$ cat src/rtl/mem_access_stage.sv
// mem_access_stage
//    MEM pipeline stage. Serialises loads and stores into single-byte RAM
//    accesses through the arbiter, assembles load bytes little-endian and
//    applies sign/zero extension, and forwards non-memory results straight
//    through to MEM/WB with no added latency.
//
// Ports
//    clk, rst          clock, asynchronous active-high reset
//    rdy               global ready; low freezes every register, ram_en = 0
//    optype, opname    instruction class / opcode from EX/MEM
//    mem_rd_addr       destination register from EX/MEM
//    mem_rd_data       ALU result, or effective address for loads/stores
//    mem_s_data        store data
//    ram_din, ram_gnt  read byte (valid the cycle after a granted read), grant
//    ram_en, ram_wr    access strobe, 1 = write
//    ram_addr, ram_dout byte address, write byte
//    wb_rd_addr/data   writeback to MEM/WB (`ZeroRegAddr = no write)
//    stall_req         hold EX/MEM and earlier stages
//
// state | meaning
// IDLE  | no access in flight; pass-through, or launch a load/store
// ISSUE | presenting byte issue_cnt to the arbiter until granted
// WAIT  | all load bytes issued, collecting the final read byte
// DONE  | result presented to MEM/WB for one cycle, stall released

`ifndef OpTypeLen
`define OpTypeLen 3
`endif
`ifndef OpLen
`define OpLen 4
`endif
`ifndef RegAddrLen
`define RegAddrLen 5
`endif
`ifndef ZeroRegAddr
`define ZeroRegAddr 5'b00000
`endif
`ifndef ZeroWord
`define ZeroWord 32'h0000_0000
`endif
`ifndef OpTypeLoad
`define OpTypeLoad 3'd2
`endif
`ifndef OpTypeStore
`define OpTypeStore 3'd3
`endif
`ifndef OpLb
`define OpLb  4'd2
`define OpLh  4'd3
`define OpLw  4'd4
`define OpLbu 4'd5
`define OpLhu 4'd6
`define OpSb  4'd7
`define OpSh  4'd8
`define OpSw  4'd9
`endif

module mem_access_stage #(
   parameter int ADDR_WIDTH = 32,
   parameter int XLEN       = 32
) (
   input  logic                   clk,
   input  logic                   rst,
   input  logic                   rdy,
   input  logic [`OpTypeLen-1:0]  optype,
   input  logic [`OpLen-1:0]      opname,
   input  logic [`RegAddrLen-1:0] mem_rd_addr,
   input  logic [XLEN-1:0]        mem_rd_data,
   input  logic [XLEN-1:0]        mem_s_data,
   input  logic [7:0]             ram_din,
   input  logic                   ram_gnt,
   output logic                   ram_en,
   output logic                   ram_wr,
   output logic [ADDR_WIDTH-1:0]  ram_addr,
   output logic [7:0]             ram_dout,
   output logic [`RegAddrLen-1:0] wb_rd_addr,
   output logic [XLEN-1:0]        wb_rd_data,
   output logic                   stall_req
);

   typedef enum logic [1:0] {IDLE, ISSUE, WAIT, DONE} state_t;

   state_t                   state, state_nxt;

   logic [ADDR_WIDTH-1:0]    eff_q;
   logic [XLEN-1:0]          sdata_q;
   logic [XLEN-1:0]          ld_buf;
   logic [`OpLen-1:0]        op_q;
   logic [`RegAddrLen-1:0]   rd_q;
   logic                     is_load_q;
   logic [2:0]               issue_cnt;
   logic [2:0]               recv_cnt;
   logic                     rd_pend;

   logic                     is_load_in;
   logic                     mem_op;
   logic                     launch;
   logic                     issue_fire;
   logic                     last_issue;
   logic                     capture;
   logic [2:0]               nbytes;
   logic [7:0]               st_byte;
   logic [XLEN-1:0]          load_val;

   assign is_load_in = (optype == `OpTypeLoad);
   assign mem_op     = is_load_in || (optype == `OpTypeStore);
   assign launch     = rdy && (state == IDLE) && mem_op;
   assign issue_fire = rdy && (state == ISSUE) && ram_gnt;
   assign last_issue = (issue_cnt == nbytes - 3'd1);
   // A granted read returns its byte one cycle later; the flag survives
   // rdy=0 cycles and fires on the next ready cycle.
   assign capture    = rdy && rd_pend;

   always_comb begin
      case (op_q)
         `OpLb, `OpLbu, `OpSb: nbytes = 3'd1;
         `OpLh, `OpLhu, `OpSh: nbytes = 3'd2;
         default:              nbytes = 3'd4;
      endcase
   end

   always_comb begin
      case (issue_cnt[1:0])
         2'd0:    st_byte = sdata_q[7:0];
         2'd1:    st_byte = sdata_q[15:8];
         2'd2:    st_byte = sdata_q[23:16];
         default: st_byte = sdata_q[31:24];
      endcase
   end

   always_comb begin
      case (op_q)
         `OpLb:   load_val = {{(XLEN-8){ld_buf[7]}}, ld_buf[7:0]};
         `OpLbu:  load_val = {{(XLEN-8){1'b0}}, ld_buf[7:0]};
         `OpLh:   load_val = {{(XLEN-16){ld_buf[15]}}, ld_buf[15:0]};
         `OpLhu:  load_val = {{(XLEN-16){1'b0}}, ld_buf[15:0]};
         default: load_val = ld_buf;
      endcase
   end

   // state register
   always_ff @(posedge clk or posedge rst) begin
      if (rst) begin
         state <= IDLE;
      end else if (rdy) begin
         state <= state_nxt;
      end
   end

   // next state
   always_comb begin
      state_nxt = state;
      case (state)
         IDLE:    if (mem_op) state_nxt = ISSUE;
         ISSUE:   if (ram_gnt && last_issue) state_nxt = is_load_q ? WAIT : DONE;
         WAIT:    if (rd_pend) state_nxt = DONE;
         DONE:    state_nxt = IDLE;
         default: state_nxt = IDLE;
      endcase
   end

   // outputs
   always_comb begin
      ram_en     = 1'b0;
      ram_wr     = 1'b0;
      ram_addr   = '0;
      ram_dout   = 8'h00;
      wb_rd_addr = `ZeroRegAddr;
      wb_rd_data = `ZeroWord;
      stall_req  = 1'b0;
      case (state)
         IDLE: begin
            if (mem_op) begin
               stall_req = 1'b1;
            end else begin
               wb_rd_addr = mem_rd_addr;
               wb_rd_data = mem_rd_data;
            end
         end
         ISSUE: begin
            ram_en    = rdy;
            ram_wr    = !is_load_q;
            ram_addr  = eff_q + ADDR_WIDTH'(issue_cnt);
            ram_dout  = is_load_q ? 8'h00 : st_byte;
            stall_req = 1'b1;
         end
         WAIT: begin
            stall_req = 1'b1;
         end
         DONE: begin
            if (is_load_q) begin
               wb_rd_addr = rd_q;
               wb_rd_data = load_val;
            end
         end
         default: ;
      endcase
   end

   // datapath
   always_ff @(posedge clk or posedge rst) begin
      if (rst) begin
         eff_q     <= '0;
         sdata_q   <= '0;
         ld_buf    <= '0;
         op_q      <= '0;
         rd_q      <= `ZeroRegAddr;
         is_load_q <= 1'b0;
         issue_cnt <= 3'd0;
         recv_cnt  <= 3'd0;
         rd_pend   <= 1'b0;
      end else if (rdy) begin
         rd_pend <= issue_fire && is_load_q;
         if (issue_fire) begin
            issue_cnt <= issue_cnt + 3'd1;
         end
         if (capture) begin
            recv_cnt <= recv_cnt + 3'd1;
            case (recv_cnt[1:0])
               2'd0:    ld_buf[7:0]   <= ram_din;
               2'd1:    ld_buf[15:8]  <= ram_din;
               2'd2:    ld_buf[23:16] <= ram_din;
               default: ld_buf[31:24] <= ram_din;
            endcase
         end
         if (launch) begin
            eff_q     <= mem_rd_data[ADDR_WIDTH-1:0];
            sdata_q   <= mem_s_data;
            op_q      <= opname;
            rd_q      <= mem_rd_addr;
            is_load_q <= is_load_in;
            issue_cnt <= 3'd0;
            recv_cnt  <= 3'd0;
            ld_buf    <= '0;
         end
      end
   end

endmodule

$ cat config.mk
export PLATFORM = ihp-sg13g2
export DESIGN_NAME = mem_access_stage
export DESIGN_NICKNAME = d
export VERILOG_FILES = /design/src/rtl/mem_access_stage.sv
export SDC_FILE = /design/constraint.sdc
export NUM_CORES = 1
export LEC_CHECK = 0
export CAP_MARGIN = 10
export CORE_UTILIZATION = 55
export CTS_CLUSTER_DIAMETER = 50
export DETAILED_ROUTE_END_ITERATION = 16
export DONT_BUFFER_PORTS = 1
export HOLD_SLACK_MARGIN = 0.06
export PLACE_DENSITY = 0.84
export SYNTH_ARGS = -nofsm -noshare
export SYNTH_HDL_FRONTEND = slang
export SYNTH_SLANG_ARGS = --single-unit
export TNS_END_PERCENT = 1
$ cat constraint.sdc
create_clock -name clk -period 3.25 [get_ports clk]
set_input_delay 0.1625 -clock clk [delete_from_list [all_inputs] [get_ports clk]]
set_output_delay 0.1625 -clock clk [all_outputs]
set_load 0.1 [all_outputs]
**Word-level counts from Yosys, hierarchy flattened**

Index checks and enable logic that the tools add are counted.
W data, S select, Z words.

- Shift operators: 0
- Add/subtract/negate cells: 4
- Muxes and demuxes: 31
- Div/mod/pow operators: 0
- Multiply operators: 0
- Bitwise logic cells: 0
- Equality and inequality tests: 20
- Reductions and logical operators: 29
- $lt $le $gt $ge: 0

Operators by type and width:

| operator | number |
|---|---|
| $mux W32 | 5 |
| $pmux W32 S4 | 1 |
| $pmux W32 S2 | 1 |
| $mux W8 | 6 |
| $add A32 B3 Y32 | 1 |
| $pmux W8 S3 | 1 |
| $eq A4 B3 Y1 const B | 3 |
| $mux W3 | 4 |
| $reduce_and A3 Y1 | 4 |
| $mux W5 | 2 |
| $pmux W5 S2 | 1 |
| $reduce_bool A2 Y1 | 5 |
| $reduce_or A3 Y1 | 3 |
| $eq A2 B2 Y1 const B | 4 |
| $eq A4 B2 Y1 const B | 2 |
| $pmux W2 S4 | 1 |
| $logic_and A1 B1 Y1 | 7 |
| $add A3 B1 Y3 const B | 2 |
| $eq A2 B1 Y1 const B | 3 |
| $eq A3 B2 Y1 const B | 2 |
| $logic_not A2 Y1 | 3 |
| $mux W2 | 3 |
| $pmux W3 S2 | 1 |
| $reduce_and A2 Y1 | 3 |
| 11 further kinds | 16 |

- Output and inout port bits: 80
- Bits in registers: 115
- Word-level logic and storage cells: 97
- Bits in latches: 0
- Memory bits (writable): 0
- Memories: 0
- Bits of input ports: 88
- ROM bits: 0

**Depth between registers and ports, before layout**

Gate-level depths: netlist of the first run.

- Word-level depth: 8
- Mapped depth: 8
- Mapped depth without buffers: 5

**Least setup slack after synthesis of the first run**

OpenSTA, ideal clock, no wires.

- Path kind: reg2out
- From: register state[1]
- To: output port ram_dout[0]
- Slack: 1,387 ps
- Stages on the path, launching flop included: 6
- Buffers on the path: 2
- Arrival: 1,700 ps
- Required time: 3,087 ps
- Path through: dfrbpq_1 buf_2 nand2b_1 buf_1 nor2_1 and2_1

- Cells in the longest elaborated chain, start to end: 2

RTL lines:

| element | line | RTL |
|---|---|---|
| start, declared | 83 | `state_t state, state_nxt;` |
| start signal, assigned | 146 | `state <= state_nxt;` |
| $eq A2 B1 Y1 | 171 | `case (state)` |
| $mux W8 | 171 |  |
| end, declared | 75 | `output logic [7:0] ram_dout,` |

No other way between the ends.

**Final worst setup path of the first run**

- From: register state[0]
- To: output port wb_rd_data[10]

- Cells in the longest elaborated chain, start to end: 2
- Elaborated cells on any way between the ends: 3
- Those cells by class: eq/ne: 1; mux: 1; reduce/logical: 1

RTL lines:

| element | line | RTL |
|---|---|---|
| $eq A2 B2 Y1 / $logic_not A2 Y1 (equally long branches) | 171 |  |
| $pmux W32 S2 (*) | 171 |  |
| end, declared | 77 | `output logic [XLEN-1:0] wb_rd_data,` |

Every way passes the cells marked *; elsewhere a longest branch is shown, timed or not.

==> run summary, run 1 <==
Status - finished, violations left
Failing checks - fanout limit
Worst-path clk slew - 30 ps
Tcrit/Tclk final - 81.9%
Num CTS Buffers - 49
FF+latch count, synth - 114
Clock sink count - 114
Multi-input gate area - 5400 µm²
Fin Setup TNS - 0 ps
R2r worst-path depth - 8
Final Hold Vio Count - 0
Leading cell types in the layout, fill and taps excluded - buf_1, dfrbpq_1, nand2_1
Final setup fails - 0
Tap cell count - 0
Post-DP Area - 12000 µm²
Root Driver - buf_8
Number of DRC markers in iteration 0 - 959
Num ports - 168
Fmax - 376 MHz
PD cells - 563 nW/µm²
Setup crit start - state[0]$_DFFE_PP0P_
Synth Instances - 688
Reg2reg start - state[0]$_DFFE_PP0P_
Max-cap violation count - 0
Final std cells w/o fill - 896
Fillers - 774
Remaining Overflow, GRT - 0
Drt first pass iters - 5
Finished layout cell area - 15000 µm²
Fin nets - 972
Core area - 20900 µm²
Final Max Slew Viols - 0
Fraction of layout cells with a size suffix above 1 - 6.36%
Crit. End Element - primary output
# port buffers - 0
Post-synthesis xor/xnor area fraction - 3.73%
Synth Warn # - 1
Detailed Place HPWL - 22.0 mm
First-pass GRT wire length - 53.6 mm
Placed cells - 746
RSZ-0062 raised after global routing - no
Die width - 181 µm
Max IR drop VDD - 8.90 mV
Final Skew - 8.50 ps
Setup ws final - 589 ps
Vias in the first global route - 6606
Sequential share of the synthesized area - 47.8%
Static Leak - 524 nW
Worst Hold Class - primary input to flop
Level count of the clock H-tree - 5
Antenna violations before repair - 0
DP Worst Slack - 1260 ps
Period minus WS final - 2660 ps
Worst Hold Slack - 151 ps
RD Place Congestion - 0.517
DR vias - 6956
Req. time, crit path - 3090 ps
Post-DR vias/cell - 7.76
Worst skew pair latency - 370 ps
Register area - 5580 µm²
Mux cell area share after synthesis - 13.0%
Antenna cell count - 0
Post-synthesis compound-gate area fraction - 11.9%
Pin count of the biggest net entering global routing - 17
Die height - 181 µm
Cell variety after synth - 34
CP Class - flop to primary output
Internal reg-to-reg setup slack - 1140 ps
Rows - 38
Crit path max fanout - 8
Post-route DRC - 0
Largest family of logic cells by synthesized area - simple AND/OR/NAND/NOR gates
# resized after CTS - 0
Routed wire length - 36.3 mm
Final ANT Viol Nets - 0
Mean Syn Cell Area - 17.0 µm²
DIE AREA - 32700 µm²
Most common cell after layout, fill and taps aside - buf_1
Area growth syn-to-layout - 28.2%
Crit start category - flop
Critical Path End - wb_rd_data[10]
CTS tree - done
Mapped cell area - 11700 µm²
Least-Margin Pin Slew - 926 ps
Worst reg2reg path endpoint - sdata_q[19]$_DFFE_PP0P_
Simple-Gate Fraction of Synth Area - 17.6%
Critical Path AT - 2500 ps
Max-fanout violation count - 1
Maximum root-to-sink buffer count - 3
Post-synth top flop - dfrbpq_1
Relative slew slack - 63.1%
Synth Net Count - 776
Initial core utilization - 55.9%
Total GRT Usage - 14.7%
Hold Path Stages - 2
Per-cell routed wire length - 40.5 µm
how the worst min path moves through the flow:
| stage | end | slack, ps | start |
|---|---|---|---|
| 5_1_grt | eff_q[7]$_DFFE_PP0P_ | 140 | rdy |
| 3_5_place_dp | rd_pend$_DFFE_PP0P_ | 250 | rdy |
| 3_3_place_gp | is_load_q$_DFFE_PP0P_ | 250 | optype[0] |
| 4_1_cts | eff_q[7]$_DFFE_PP0P_ | 130 | rdy |
| 6_report | eff_q[7]$_DFFE_PP0P_ | 150 | rdy |
| 2_1_floorplan | is_load_q$_DFFE_PP0P_ | 240 | optype[0] |
cell usage after synthesis (2+ instances only):
| master | count | area (µm²) |
|---|---|---|
| a21oi_1 | 64 | 581 |
| dfrbpq_1 | 114 | 5580 |
| or4_1 | 2 | 29.0 |
| mux2_1 | 67 | 1220 |
| nor3_1 | 8 | 72.6 |
| nand3_1 | 15 | 136 |
| a22oi_1 | 15 | 163 |
| buf_1 | 33 | 240 |
| nand2_1 | 101 | 733 |
| xnor2_1 | 19 | 276 |
| a221oi_1 | 3 | 43.5 |
| mux4_1 | 8 | 305 |
| inv_1 | 24 | 131 |
| nand4_1 | 16 | 174 |
| nor4_2 | 3 | 65.3 |
| nand2b_1 | 7 | 63.5 |
| nor4_1 | 9 | 98.0 |
| a21oi_2 | 4 | 58.1 |
| buf_2 | 23 | 209 |
| or3_1 | 9 | 114 |
| xor2_1 | 11 | 160 |
| and2_1 | 18 | 163 |
| nand3b_1 | 2 | 25.4 |
| buf_4 | 3 | 43.5 |
| or2_1 | 3 | 27.2 |
| nor2b_1 | 3 | 27.2 |
| o21ai_1 | 58 | 526 |
| nor2_1 | 40 | 290 |
logic make-up (layout without fill, tap and decap cells):
group                  after synthesis  in the layout
AND/OR/NAND/NOR                    239            239
AO/OA/AOI/OAI                      145            145
flip-flops                         114            114
buffers and inverters               85            293
multiplexers                        75             75
XOR/XNOR                            30             30
report_power, final:
group          switching, mW  internal, mW  total, mW
registers              0.381          2.66       3.04
clock network          0.629          1.47       2.10
logic                   2.49         0.795       3.29
worst max-delay path, cell delays in order (launching register included):
cell      delay (ps)
dfrbpq_1         180
buf_1            160
nor2_1           150
and2_1           230
buf_1            210
buf_1            200
buf_1            190
buf_1            210
nand2_1          120
o21ai_1           80
buf_1            390
timing repair:
action	in CTS	in global routing
endpoints found under the hold margin	116	0
setup buffers	0	0
hold buffers	86	0
state kept, by name, summed over array words and instances, names as in the netlist:
register and cells:
op_q 4, issue_cnt 3, recv_cnt 2, rd_pend 1, rd_q 5, eff_q 32, ld_buf 32, state 2
sdata_q 32, is_load_q 1
through the flow:
step	power, mW	utilization (%)
after global placement	5.96	57.3
final	8.43	71.7
after detailed placement	6.06	57.3
after floorplan	5.59	-
after global routing	8.66	71.7
after CTS	8.24	71.6
area by class of cell:
class / instances / share of cell area (%)
sequential: 114 / 37.3
multi-input combinational: 489 / 36.1
inverter: 24 / 0.873
clock buffer: 49 / 10.0
timing repair buffer: 206 / 15.2
clock inverter: 14 / 0.509
routing by layer:
layer   wire [µm]  track usage (%)  up-vias
Metal5        169                0        -
Metal3      13200             18.7      686
Metal2      17100             38.3     3353
Metal4       5790             4.92       31
Metal1          -                -     2886
No activity file was read; power rests on OpenSTA's default activity.
==> run 2, diff against run 1 <==
Clock period 3.25 ns to 2.7 ns, I/O delays scaled along.
==> run 2 against run 1 <==
- the flow still finishes with violations (fanout limit)
- die area is the same
- non-clock buffer count grew 13
- clock skew grew 6.6 ps
- first-iteration DRC count shrank 4.4%
- flip-flop and latch count is the same
==> run summary, run 2 (synthesized netlist as in run 1, its figures left out) <==
Area growth syn-to-layout - 29.4%
CP max stage delay - 390 ps
Die width - 181 µm
PD cells - 682 nW/µm²
Slowest CP cell - buf_1
Clock sink count - 114
# resized after CTS - 0
Static Leak - 518 nW
# port buffers - 0
Max-cap violation count - 0
Max IR drop VDD - 5.80 mV
Most common cell on crit path - buf_1
Fraction of layout cells with a size suffix above 1 - 8.36%
RD Place Congestion - 0.516
Crit path max-delay family - buffers and inverters
First-pass GRT wire length - 54.3 mm
Final ANT Viol Nets - 0
CP Class - flop to primary output
DIE AREA - 32700 µm²
Relative slew slack - 76.3%
Critical path buffers and inverters - 5
Biggest regs - eff_q: 32 flops, ld_buf: 32 flops, sdata_q: 32 flops
Post-route DRC - 0
Drt first pass iters - 5
Final Hold Vio Count - 0
Rows - 38
Worst-path clk slew - 30 ps
Failing checks - fanout limit
Placed cells - 758
WL Metal4 - 5.78 mm
Pin count of the biggest net entering global routing - 17
Final setup fails - 0
CP cell instances - buf_1, nor2_1, and2_1, buf_1, buf_1, buf_1, nand2_1, o21ai_1, buf_1
Initial core utilization - 55.9%
Hold Path Stages - 3
Number of stages on the worst setup path - 9
Setup crit start - state[1]$_DFFE_PP0P_
Die height - 181 µm
Crit path max fanout - 8
Final std cells w/o fill - 909
Tap cell count - 0
RSZ-0062 raised after global routing - no
DR vias - 7056
Total GRT Usage - 15.1%
Final Max Slew Viols - 0
Status - finished, violations left
Worst reg2reg path endpoint - eff_q[15]$_DFFE_PP0P_
Period minus WS final - 2450 ps
Most common cell after layout, fill and taps aside - dfrbpq_1
Num CTS Buffers - 49
Worst skew pair latency - 370 ps
Final Skew - 15.1 ps
Post-DR vias/cell - 7.76
Leading cell types in the layout, fill and taps excluded - dfrbpq_1, buf_1, nand2_1
Layout Utilization - 72.3%
Worst Hold Slack - 77.7 ps
Number of DRC markers in iteration 0 - 917
DRT Metal2 WL - 17.6 mm
Max-fanout violation count - 1
R2r worst-path depth - 9
Crit start category - flop
Core area - 20900 µm²
Routed wire length - 37.0 mm
Detailed Place HPWL - 21.6 mm
Internal reg-to-reg setup slack - 750 ps
Remaining Overflow, GRT - 0
Crit. End Element - primary output
Routed wl Metal3 - 13.5 mm
Req. time, crit path - 2570 ps
Root Driver - buf_8
Tcrit/Tclk final - 90.9%
Maximum root-to-sink buffer count - 3
Per-cell routed wire length - 40.7 µm
Total power - 10.3 mW
Antenna violations before repair - 0
Critical Path End - wb_rd_data[11]
Worst Hold Class - primary input to flop
CTS tree - done
Fillers - 757
Level count of the clock H-tree - 5
Antenna cell count - 0
Critical Path AT - 2320 ps
Fmax - 408 MHz
Reg2reg start - state[1]$_DFFE_PP0P_
Vias in the first global route - 6609
Fin Setup TNS - 0 ps
Num ports - 168
Least-Margin Pin Slew - 594 ps
Fin nets - 985
## run 2: cell types whose count changed in the layout (fill, tap and decap cells not counted), sizes merged
cell         delta
dlygate4sd3     +1
buf            +12
## run 2: area by class of cell
| cell class | instances | area [µm²] | area share [%] |
|---|---|---|---|
| sequential | 114 | 5580 | 37.0 |
| multi-input combinational | 489 | 5400 | 35.7 |
| timing repair buffer | 219 | 2410 | 16.0 |
| clock buffer | 49 | 1500 | 9.96 |
| inverter | 24 | 131 | 0.865 |
| clock inverter | 14 | 76.2 | 0.504 |
## run 2: worst min-delay path, stage by stage
cell,delay (ps)
nand2b_1,60
nor2b_2,90
o21ai_1,100
## run 2: repair_timing
| action | CTS | global route |
|---|---|---|
| setup buffers | 0 | 0 |
| endpoints found under the hold margin | 115 | 0 |
| hold buffers | 87 | 0 |
## run 2: how the worst min path moves through the flow
stage                         start                 endpoint  slack (ps)
after floorplan           optype[0]    is_load_q$_DFFE_PP0P_         220
after global placement    optype[0]    is_load_q$_DFFE_PP0P_         220
after detailed placement  optype[0]    is_load_q$_DFFE_PP0P_         220
after CTS                 optype[1]  recv_cnt[0]$_DFFE_PP0P_          80
after global routing      optype[1]  recv_cnt[0]$_DFFE_PP0P_         100
final                     optype[1]  recv_cnt[0]$_DFFE_PP0P_          80
## run 2: through the flow
step	area, µm²	setup slack [ps]
final	15100	247
after global routing	15100	143
after CTS	15100	389
after detailed placement	12100	878
after global placement	12100	943
after floorplan	11700	402
## run 2: power breakdown
| part | total, mW | internal [mW] | switching, mW |
|---|---|---|---|
| Combinational | 4.08 | 1.04 | 3.04 |
| Clock | 2.55 | 1.77 | 0.779 |
| Sequential | 3.67 | 3.21 | 0.468 |
| Total | 10.3 | 6.01 | 4.29 |
## run 2: per-layer routing
layer / global-route usage [%] / vias to the layer above / share of wire, %
Metal4: 3.69 / 21 / 16
Metal5: 0 / - / 0.31
Metal2: 40.6 / 3395 / 48
Metal3: 19.0 / 728 / 36
Metal1: - / 2912 / -
==> run 3, diff against run 2 <==
Settings changed: BUFFER_PORTS_ARGS set to -buffer_cell sg13g2_buf_2, DONT_BUFFER_PORTS 1 to unset, PLACE_DENSITY 0.84 to 0.93.
==> run 3 against run 2 <==
- the flow still finishes with violations (fanout limit)
- design area is 6.2% higher
- via count is 7.6% higher
- flip-flop and latch count unchanged
- core utilization is 4.5 points higher
- setup slack improved by 85 ps
- critical path depth shrank 3
- global-route usage is 0.98 points higher
- first-iteration DRC count is 15% higher
- cell count increased by 11%
- non-clock buffer count rose by 98
==> run summary, run 3 (synthesized netlist as in run 1, its figures left out) <==
Status - finished, violations left
Failing checks - fanout limit
Internal reg-to-reg setup slack - 980 ps
Pin count of the biggest net entering global routing - 17
Placed cells - 862
Leading cell types in the layout, fill and taps excluded - buf_2, dfrbpq_1, nand2_1
Fin nets - 1083
Worst Hold Class - primary input to flop
Rows - 38
CP cell instances - nand4_1, nor4_2, nand3_1, or3_1, a21oi_1, buf_2
Max-cap violation count - 0
Final Hold Vio Count - 0
Post-CTS Hold Buffers - 82
RD Place Congestion - 0.522
Post-route DRC - 0
Initial core utilization - 55.9%
Crit path max fanout - 7
Tcrit/Tclk final - 87.7%
PD cells - 657 nW/µm²
Root Driver - buf_8
Num CTS Buffers - 49
Setup Fix Bufs, Post-CTS - 0
Core area - 20900 µm²
CP max stage delay - 370 ps
First-pass GRT wire length - 58.4 mm
Die height - 181 µm
Area growth syn-to-layout - 37.4%
Maximum root-to-sink buffer count - 3
Worst-path clk slew - 30 ps
Tap cell count - 0
Fmax - 422 MHz
Crit. End Element - primary output
Switching part of the total power - 41.8%
Crit start category - flop
Final ANT Viol Nets - 0
Max IR drop VDD - 10.2 mV
Sw power - 4.40 mW
Critical Path AT - 2230 ps
Seq pwr share - 34.9%
Post-DR vias/cell - 7.54
Fraction of layout cells with a size suffix above 1 - 22.2%
RSZ-0062 raised after global routing - no
Clock sink count - 114
Per-cell routed wire length - 39.8 µm
DIE AREA - 32700 µm²
Detailed Place HPWL - 21.9 mm
Level count of the clock H-tree - 5
Die width - 181 µm
Slowest CP cell - nand3_1
Num ports - 168
Internal - 6.14 mW
Drt first pass iters - 5
Vias in the first global route - 7185
# port buffers - 167
Max-fanout violation count - 1
Fillers - 655
Final setup fails - 0
Share of power burned in the clock network - 24.5%
Antenna violations before repair - 0
Biggest regs - eff_q: 32 flops, ld_buf: 32 flops, sdata_q: 32 flops
Most common cell after layout, fill and taps aside - buf_2
Period minus WS final - 2370 ps
Final Max Slew Viols - 0
Static Leak - 487 nW
CTS tree - done
Routed wire length - 40.0 mm
Final Skew - 7.49 ps
Number of DRC markers in iteration 0 - 1059
Hold Path Stages - 4
Comb power frac - 40.6%
Relative slew slack - 77.2%
Least-Margin Pin Slew - 572 ps
DR vias - 7589
CP Class - flop to primary output
Final std cells w/o fill - 1007
# resized after CTS - 0
Antenna cell count - 0
Req. time, crit path - 2570 ps
Worst skew pair latency - 370 ps
R2r worst-path depth - 7
Total GRT Usage - 16.0%
Remaining Overflow, GRT - 0
Fin Setup TNS - 0 ps
run 3: cell count changes in the layout (fill, tap and decap cells not counted), sizes merged:
cell | before | now
buf | 181 | 284
dlygate4sd3 | 87 | 82
run 3: final timing paths:
kind / start / to
max in group asynchronous: rst / eff_q[13]$_DFFE_PP0P_
worst max register to register: state[1]$_DFFE_PP0P_ / sdata_q[3]$_DFFE_PP0P_
worst min-delay path: ram_gnt / issue_cnt[0]$_DFFE_PP0P_
worst min register to register: ld_buf[6]$_DFFE_PP0P_ / ld_buf[6]$_DFFE_PP0P_
min in group asynchronous: rst / sdata_q[13]$_DFFE_PP0P_
worst max-delay path: eff_q[5]$_DFFE_PP0P_ / ram_addr[19]
run 3: metrics by stage:
step           worst slack (ps)  util [%]  power [mW]  hold slack [ps]  area, µm²
2_1_floorplan               402         -        6.73              217      11700
3_3_place_gp               1020      62.8        7.45              287      13100
3_5_place_dp                960      62.8        7.55              293      13100
4_1_cts                     497      76.8        10.2             84.8      16000
5_1_grt                     188      76.8        10.8              101      16000
6_report                    332      76.8        10.5             96.6      16000
run 3: cell type report:
class | instances | area [µm²] | share of cell area [%]
Clock inverter | 14 | 76.2 | 0.475
Inverter | 24 | 131 | 0.814
Timing Repair Buffer | 317 | 3350 | 20.9
Multi-Input combinational cell | 489 | 5400 | 33.7
Sequential cell | 114 | 5580 | 34.8
Clock buffer | 49 | 1500 | 9.38
run 3: power groups by stage:
| stage | logic [mW] | clock network [mW] | registers [mW] |
|---|---|---|---|
| after floorplan | 3.31 | 0 | 3.42 |
| after global placement | 3.89 | 0 | 3.56 |
| after detailed placement | 3.95 | 0 | 3.60 |
| after CTS | 4.13 | 2.49 | 3.62 |
| after global routing | 4.43 | 2.64 | 3.71 |
| final | 4.28 | 2.58 | 3.68 |
run 3: worst max-delay path: cells and delay by family, from the launching register on:
kind	cells	cell delay [ps]
buf+inv	1	250
flops	1	260
compound gates	1	110
simple gates	4	1230
run 3: routing by layer:
layer | wire length [µm] | global-route usage, % | vias up
Metal1 | - | - | 3113
Metal2 | 18600 | 42.0 | 3663
Metal3 | 15000 | 20.8 | 784
Metal4 | 6270 | 4.49 | 29
Metal5 | 137 | 0 | -
